==> src/rtl/mips_fetch_queue_if.sv <==
// mips_fetch_queue_if: instruction-memory request/response channel.
// The fetch queue is the master; the instruction memory is the slave.
interface mips_fetch_queue_if;
    logic        imem_req_valid;
    logic        imem_req_ready;
    logic [31:0] imem_req_addr;
    logic        imem_rsp_valid;
    logic [31:0] imem_rsp_data;
    modport master (
        output imem_req_valid, imem_req_addr,
        input  imem_req_ready, imem_rsp_valid, imem_rsp_data
    );
    modport slave (
        input  imem_req_valid, imem_req_addr,
        output imem_req_ready, imem_rsp_valid, imem_rsp_data
    );
endinterface

==> src/rtl/mips_fetch_queue.sv <==
// mips_fetch_queue: fetch front end issuing imem requests and buffering instructions for decode.
// Defining FETCH_PERF_EN adds saturating bubble/redirect performance counters.
module mips_fetch_queue #(
    parameter int unsigned DEPTH    = 4,
    parameter int unsigned MAX_OUT  = 2,
    parameter logic [31:0] RESET_PC = 32'h0000_0000
) (
    input  logic               clk,
    input  logic               rst_n,
    input  logic               StallD,
    input  logic               PCSrcD,
    input  logic [31:0]        PCBranchD,
    mips_fetch_queue_if.master imem,
    output logic [31:0]        cmdD,
    output logic [31:0]        PCPlusFourD,
    output logic               validD
`ifdef FETCH_PERF_EN
    ,
    output logic [31:0]        perf_bubbles,
    output logic [31:0]        perf_redirects
`endif
);
    localparam int AW = $clog2(DEPTH);
    localparam int CW = AW + 1;
    localparam int TW = MAX_OUT > 1 ? $clog2(MAX_OUT) : 1;
    localparam int OW = $clog2(MAX_OUT + 1);

    logic [31:0]   pc_q, pc_d, cmd_q, cmd_d, pc4_q, pc4_d, rsp_pc4;
    logic [OW-1:0] out_q, out_d, drop_q, drop_d;
    logic [CW-1:0] cnt_q, cnt_d;
    logic [AW-1:0] rd_q, rd_d, wr_q, wr_d;
    logic [TW-1:0] tag_rd_q, tag_rd_d, tag_wr_q, tag_wr_d;
    logic          valid_q, valid_d;
    logic          redir, req_fire, rsp_keep, fifo_pop, fifo_push, load_bub;
    logic [31:0]   fifo_cmd [DEPTH];
    logic [31:0]   fifo_pc4 [DEPTH];
    logic [31:0]   tag_mem  [MAX_OUT];

    // Credit rule: buffered plus live in-flight responses never exceed DEPTH, so responses always fit.
    assign imem.imem_req_valid = rst_n && !redir && 32'(out_q) < MAX_OUT &&
                                 32'(cnt_q) + 32'(out_q) - 32'(drop_q) < DEPTH;
    assign imem.imem_req_addr  = pc_q;
    assign cmdD        = cmd_q;
    assign PCPlusFourD = pc4_q;
    assign validD      = valid_q;

    always_comb begin
        redir     = PCSrcD && !StallD;
        req_fire  = imem.imem_req_valid && imem.imem_req_ready;
        rsp_keep  = imem.imem_rsp_valid && drop_q == '0 && !redir;
        rsp_pc4   = tag_mem[tag_rd_q] + 32'd4;
        fifo_pop  = !StallD && !redir && cnt_q != '0;
        fifo_push = rsp_keep && (StallD || cnt_q != '0);
        load_bub  = !StallD && (redir || (cnt_q == '0 && !rsp_keep));
        pc_d      = redir ? PCBranchD : req_fire ? pc_q + 32'd4 : pc_q;
        out_d     = out_q + OW'(req_fire) - OW'(imem.imem_rsp_valid);
        drop_d    = redir ? out_q - OW'(imem.imem_rsp_valid)
                          : drop_q - OW'(imem.imem_rsp_valid && drop_q != '0);
        cnt_d     = redir ? '0 : cnt_q + CW'(fifo_push) - CW'(fifo_pop);
        rd_d      = redir ? '0 : rd_q + AW'(fifo_pop);
        wr_d      = redir ? '0 : wr_q + AW'(fifo_push);
        tag_wr_d  = !req_fire ? tag_wr_q : tag_wr_q == TW'(MAX_OUT - 1) ? '0 : tag_wr_q + 1'b1;
        tag_rd_d  = !imem.imem_rsp_valid ? tag_rd_q : tag_rd_q == TW'(MAX_OUT - 1) ? '0 : tag_rd_q + 1'b1;
        cmd_d     = StallD ? cmd_q : fifo_pop ? fifo_cmd[rd_q] : rsp_keep ? imem.imem_rsp_data : '0;
        pc4_d     = StallD ? pc4_q : fifo_pop ? fifo_pc4[rd_q] : rsp_keep ? rsp_pc4 : pc4_q;
        valid_d   = StallD ? valid_q : fifo_pop || rsp_keep;
    end

    always_ff @(posedge clk or negedge rst_n) begin
        if (!rst_n) begin
            pc_q     <= RESET_PC;
            out_q    <= '0;
            drop_q   <= '0;
            cnt_q    <= '0;
            rd_q     <= '0;
            wr_q     <= '0;
            tag_rd_q <= '0;
            tag_wr_q <= '0;
            cmd_q    <= '0;
            pc4_q    <= '0;
            valid_q  <= 1'b0;
        end else begin
            pc_q     <= pc_d;
            out_q    <= out_d;
            drop_q   <= drop_d;
            cnt_q    <= cnt_d;
            rd_q     <= rd_d;
            wr_q     <= wr_d;
            tag_rd_q <= tag_rd_d;
            tag_wr_q <= tag_wr_d;
            cmd_q    <= cmd_d;
            pc4_q    <= pc4_d;
            valid_q  <= valid_d;
        end
    end

    always_ff @(posedge clk) begin
        if (fifo_push) begin
            fifo_cmd[wr_q] <= imem.imem_rsp_data;
            fifo_pc4[wr_q] <= rsp_pc4;
        end
        if (req_fire)
            tag_mem[tag_wr_q] <= pc_q;
    end

`ifdef FETCH_PERF_EN
    logic [31:0] bub_q, bub_d, red_q, red_d;

    always_comb begin
        bub_d = load_bub && bub_q != '1 ? bub_q + 32'd1 : bub_q;
        red_d = redir && red_q != '1 ? red_q + 32'd1 : red_q;
    end

    always_ff @(posedge clk or negedge rst_n) begin
        if (!rst_n) begin
            bub_q <= '0;
            red_q <= '0;
        end else begin
            bub_q <= bub_d;
            red_q <= red_d;
        end
    end

    assign perf_bubbles   = bub_q;
    assign perf_redirects = red_q;
`endif
endmodule

==> src/flat_wrapper.sv <==
// flat-port wrapper written by rule: the top's interface ports become plain ports
module mips_fetch_queue_flat 
#(
    parameter int unsigned DEPTH    = 4,
    parameter int unsigned MAX_OUT  = 2,
    parameter logic [31:0] RESET_PC = 32'h0000_0000
)
  (clk, rst_n, StallD, PCSrcD, PCBranchD, cmdD, PCPlusFourD, validD, imem_imem_req_valid, imem_imem_req_addr, imem_imem_req_ready, imem_imem_rsp_valid, imem_imem_rsp_data);
  mips_fetch_queue_if imem_i ();
  input  logic clk;
  input  logic rst_n;
  input  logic StallD;
  input  logic PCSrcD;
  input  logic [31:0] PCBranchD;
  output logic [31:0] cmdD;
  output logic [31:0] PCPlusFourD;
  output logic validD;
  output wire logic [$bits(imem_i.imem_req_valid)-1:0] imem_imem_req_valid;
  output wire logic [$bits(imem_i.imem_req_addr)-1:0] imem_imem_req_addr;
  input wire logic [$bits(imem_i.imem_req_ready)-1:0] imem_imem_req_ready;
  input wire logic [$bits(imem_i.imem_rsp_valid)-1:0] imem_imem_rsp_valid;
  input wire logic [$bits(imem_i.imem_rsp_data)-1:0] imem_imem_rsp_data;
  assign imem_imem_req_valid = imem_i.imem_req_valid;
  assign imem_imem_req_addr = imem_i.imem_req_addr;
  assign imem_i.imem_req_ready = imem_imem_req_ready;
  assign imem_i.imem_rsp_valid = imem_imem_rsp_valid;
  assign imem_i.imem_rsp_data = imem_imem_rsp_data;
  mips_fetch_queue #(.DEPTH(DEPTH), .MAX_OUT(MAX_OUT), .RESET_PC(RESET_PC)) u_core (.clk(clk), .rst_n(rst_n), .StallD(StallD), .PCSrcD(PCSrcD), .PCBranchD(PCBranchD), .imem(imem_i), .cmdD(cmdD), .PCPlusFourD(PCPlusFourD), .validD(validD));
endmodule
==> config.mk <==
export PLATFORM = asap7
export DESIGN_NAME = mips_fetch_queue_flat
export DESIGN_NICKNAME = d
export VERILOG_FILES = /design/src/rtl/mips_fetch_queue_if.sv /design/src/rtl/mips_fetch_queue.sv /design/src/flat_wrapper.sv
export SDC_FILE = /design/constraint.sdc
export NUM_CORES = 1
export LEC_CHECK = 0
export BUFFER_PORTS_ARGS = -buffer_cell BUFx2_ASAP7_75t_R
export CORE_ASPECT_RATIO = 0.75
export CORE_UTILIZATION = 45
export CORNER = BC
export DETAILED_ROUTE_END_ITERATION = 8
export PLACE_DENSITY = 0.71
export SLEW_MARGIN = 30
export SYNTH_ARGS = -nofsm -noshare
export SYNTH_HDL_FRONTEND = slang
export SYNTH_SLANG_ARGS = --single-unit
==> constraint.sdc <==
# times in ps, capacitances in fF
create_clock -name clk -period 420 [get_ports clk]
set_input_delay 63 -clock clk [delete_from_list [all_inputs] [get_ports clk]]
set_output_delay 63 -clock clk [all_outputs]
set_load 2 [all_outputs]
==> insert_results.sql <==
INSERT INTO impl_metrics (metric_group, metric, value, unit) VALUES
('clock_network', 'cts_hold_repair.buffers', '6', ''),
('power', 'ir_worst_vdd', '8.40', 'mV'),
('detailed_routing', 'drcViolationCount', '0', ''),
('timing', 'final_cycle_share', '0.939', ''),
('die', 'initial_core_util', '0.454', ''),
('detailed_routing', 'detail_route.wl_per_cell', '2.50', 'microns'),
('layout', 'antennaDiodeCount', '0', ''),
('clock_network', 'root_buffer', 'BUFx8_ASAP7_75t_R', ''),
('clock_network', 'cts_post_setup_buffers_inserted', '0', ''),
('global_routing', 'gr-usage-m2', '0.250', ''),
('timing', 'finalHoldViolations', '0', ''),
('worst_setup_path', 'timing.critical_path.slowest_stage_cell', 'FAx1_ASAP7_75t_R', ''),
('global_routing', 'grt_remaining_overflow', '0', ''),
('global_routing', 'grt_util_all_layers', '0.102', ''),
('detailed_routing', 'drt.antenna.violating_nets', '0', ''),
('logic_synthesis', 'postSynthCellCount', '2249', ''),
('clock_network', 'clock-sinks', '430', ''),
('detailed_routing', 'postRouteWirelength', '6660', 'microns'),
('worst_setup_path', 'critPathCaptureType', 'output port', ''),
('job', 'maxCapViolations', '0', ''),
('logic_synthesis', 'postSynth.topFlopCell', 'DFFHQNx1_ASAP7_75t_R', ''),
('detailed_routing', 'routed_vias', '20800', ''),
('logic_synthesis', 'ys_warn_count', '1', ''),
('global_routing', 'grt_max_degree', '108', ''),
('layout', 'final_layout_size_suffix_gt1_frac', '0.332', ''),
('logic_synthesis', 'ys_ff_latch', '430', ''),
('clock_network', 'tritoncts_buffer_count', '23', ''),
('timing', 'worst_slew_margin_rel', '0.134', ''),
('worst_setup_path', 'crit_path_cell_trace', 'OR2x2, FAx1, INVx1, AND4x1, OA31x2, OR4x1, BUFx2', ''),
('power', 'design_power', '0.00800', 'W'),
('die', 'die_w', '31.7', 'microns'),
('global_routing', 'grt_pass1_wl', '10200', 'microns'),
('die', 'floorplan.die.height', '24.3', 'microns'),
('clock_network', 'cts-root-to-sink-buffers', '3', ''),
('die', 'die-area', '771', 'sq um'),
('clock_network', 'post_cts.resized_instances', '0', ''),
('die', 'rows', '82', ''),
('timing', 'final-max-slew-violation-count', '0', ''),
('logic_synthesis', 'syn_area_per_cell', '0.133', 'sq um'),
('logic_synthesis', 'synth.yosys.seq_area_share', '0.453', ''),
('die', 'core_region_area', '658', 'sq um'),
('timing', 'measured_slew_at_the_worst_slew_check_pin', '277', 'ps'),
('power', 'power_density', '24600', 'mW/mm^2'),
('outcome', 'run_status', 'completed', ''),
('worst_setup_path', 'timing.critical_path.fanout_max', '7', ''),
('global_routing', 'grt_pass1_vias', '18700', ''),
('logic_synthesis', 'post_synth_num_cell_types', '41', ''),
('worst_setup_path', 'setup.worst_path.start_class', 'register', ''),
('clock_network', 'clkLatencyLatePin', '76', 'ps'),
('placement', 'gp_routability_congestion', '0.582', ''),
('global_routing', 'grt.m3_usage', '0.206', ''),
('timing', 'period_needed', '394', 'ps'),
('layout', 'final_net_count', '2509', ''),
('global_routing', 'global_route.usage.m4', '0.0210', ''),
('layout', 'multi_input_comb_area', '142', 'sq um'),
('layout', 'filler_cell_count', '3167', ''),
('layout', 'area.sequential', '135', 'sq um'),
('die', 'io_pins', '168', ''),
('worst_setup_path', 'path_class', 'register to output port', ''),
('detailed_routing', 'drt_pass1_iterations', '4', ''),
('global_routing', 'globalRoute.busiestLayer', 'M2', ''),
('min_path', 'timing.hold.worst.class', 'primary input to register', ''),
('clock_network', 'htree_num_levels', '1', ''),
('detailed_routing', 'drt_initial_violations', '598', ''),
('worst_setup_path', 'critical-path-max-stage-delay', '72', 'ps'),
('timing', 'setup_tns', '0', 'ps'),
('logic_synthesis', 'synthesis.area', '298', 'sq um'),
('detailed_routing', 'vias_per_cell', '7.82', ''),
('timing', 'rsz0062_at_grt', 'false', ''),
('clock_network', 'tritoncts_clock_tree', 'done', ''),
('placement', 'numPortBuffers', '167', ''),
('power', 'power.leakage', '195', 'nW'),
('logic_synthesis', 'asyncSetResetFlopFracSynth', '0.256', ''),
('placement', 'dpl.hpwl', '4440', 'microns'),
('worst_setup_path', 'required', '357', 'ps'),
('timing', 'maxClockFrequency', '2.53', 'GHz'),
('worst_setup_path', 'cp.arrival', '331', 'ps'),
('layout', 'fin_util', '0.495', ''),
('timing', 'finalSetupViolCount', '0', ''),
('clock_network', 'worst_setup_hold_path_clk_slew', '16', 'ps'),
('timing', 'skew', '9.61', 'ps'),
('layout', 'area_growth_syn_to_layout', '9.13', '%');
kinds of logic (layout without fill, tap and decap cells):
family | count (synthesis) | count (layout) | synth area share
AO/OA/AOI/OAI | 704 | 704 | 0.248
AND/OR/NAND/NOR | 681 | 681 | 0.202
flip-flops | 430 | 430 | 0.453
buffers and inverters | 388 | 484 | 0.0727
XOR/XNOR | 43 | 43 | 0.0232
adder cells (fa/ha/maj) | 2 | 2 | 0.00137
other | 1 | 110 | 0.000147
placed cells by master (no fill, tap or decap), types with 47 or more instances in the layout:
| master | count |
|---|---|
| OA211x2_ASAP7_75t_R | 135 |
| BUFx2_ASAP7_75t_R | 174 |
| OA21x2_ASAP7_75t_R | 173 |
| AND3x1_ASAP7_75t_R | 49 |
| NAND2x1_ASAP7_75t_R | 244 |
| NOR2x1_ASAP7_75t_R | 120 |
| DFFHQNx1_ASAP7_75t_R | 320 |
| AND2x2_ASAP7_75t_R | 138 |
| INVx1_ASAP7_75t_R | 228 |
| OR2x2_ASAP7_75t_R | 47 |
| DFFASRHQNx1_ASAP7_75t_R | 110 |
| AO21x1_ASAP7_75t_R | 274 |
| TIEHIx1_ASAP7_75t_R | 110 |
Yosys cell counts (11+ instances only):
| cell | number | share of area |
|---|---|---|
| BUFx2_ASAP7_75t_R | 157 | 0.038 |
| INVx1_ASAP7_75t_R | 227 | 0.033 |
| AO222x2_ASAP7_75t_R | 11 | 0.0065 |
| AND2x2_ASAP7_75t_R | 138 | 0.040 |
| AND3x1_ASAP7_75t_R | 51 | 0.015 |
| OAI21x1_ASAP7_75t_R | 29 | 0.011 |
| OR3x1_ASAP7_75t_R | 48 | 0.014 |
| OR2x2_ASAP7_75t_R | 47 | 0.014 |
| AO221x1_ASAP7_75t_R | 31 | 0.015 |
| DFFASRHQNx1_ASAP7_75t_R | 110 | 0.14 |
| AO21x1_ASAP7_75t_R | 274 | 0.080 |
| NAND2x1_ASAP7_75t_R | 245 | 0.072 |
| DFFHQNx1_ASAP7_75t_R | 320 | 0.31 |
| OR4x1_ASAP7_75t_R | 19 | 0.0065 |
| OA21x2_ASAP7_75t_R | 173 | 0.059 |
| XOR2x2_ASAP7_75t_R | 12 | 0.0065 |
| NOR2x1_ASAP7_75t_R | 120 | 0.035 |
| AOI21x1_ASAP7_75t_R | 26 | 0.010 |
| OA211x2_ASAP7_75t_R | 135 | 0.053 |
| XNOR2x2_ASAP7_75t_R | 29 | 0.016 |
per-layer routing:
layer / wire length, microns / part of all wire
M4: 667 / 0.10
M7: 0 / 0
M5: 202 / 0.030
M6: 0 / 0
M3: 3200 / 0.48
M2: 2590 / 0.39
sequential cells by signal, summed over array words and instances (netlist names):
| signal | flops |
|---|---|
| u_core.tag_wr_q | 1 |
| u_core.cmdD | 32 |
| u_core.imem.imem_req_addr | 32 |
| u_core.fifo_cmd | 128 |
| u_core.PCPlusFourD | 32 |
| u_core.tag_rd_q | 1 |
| u_core.tag_mem | 64 |
| u_core.drop_q | 2 |
| u_core.out_q | 2 |
| u_core.validD | 1 |
| u_core.wr_q | 2 |
| u_core.fifo_pc4 | 128 |
| u_core.cnt_q | 3 |
| u_core.rd_q | 2 |
power by group:
group	total, W	internal [W]	switching (W)
Sequential	0.00323	0.00275	0.000478
Clock	0.00120	0.000623	0.000577
Combinational	0.00358	0.00191	0.00167
Total	0.00800	0.00528	0.00273
stage by stage:
| step | worst slack (ps) | cells | area, sq um | hold WS (ps) |
|---|---|---|---|---|
| floorplan | 66.7 | 2358 | 303 | 34.6 |
| global placement | 62.5 | 2611 | 314 | 35.6 |
| detailed placement | 53.4 | 2611 | 314 | 36.1 |
| CTS | 22.8 | 2659 | 325 | 0.0655 |
| global route | 10.6 | 2660 | 326 | 0.145 |
| finish | 25.5 | 2660 | 326 | 3.77 |
worst paths after layout:
check	start	endpoint	slack (ps)	depth (start not counted)
worst min register to register	u_core.fifo_pc4[2][3]	u_core.fifo_pc4[2][3]	36	1
worst min-delay path	PCBranchD[24]	u_core.imem.imem_req_addr[24]	4	3
min in group asynchronous	rst_n	u_core.out_q[1]	8	3
worst max-delay path	u_core.cnt_q[0]	imem_imem_req_valid	26	7
worst max register to register	u_core.cnt_q[0]	u_core.tag_mem[0][16]	36	11
max in group asynchronous	rst_n	u_core.cmdD[0]	326	4
layout make-up:
| class | instances | area share |
|---|---|---|
| tie cells | 110 | 0.0148 |
| flip-flops and latches | 430 | 0.415 |
| clock inverters | 8 | 0.00466 |
| clock buffers | 34 | 0.0277 |
| multi-input cells | 1430 | 0.435 |
| repair buffers | 214 | 0.0537 |
| well taps | 206 | 0.0185 |
| inverters | 228 | 0.0307 |
worst max-delay path, delay by kind of cell, from the launching register on:
kind	cells	cell delay, ps
adder cells (fa/ha/maj)	1	72
AO/OA/AOI/OAI	1	21
buffers and inverters	2	42
flip-flops	1	54
AND/OR/NAND/NOR	3	68
Power figures use the tool's default switching activity.
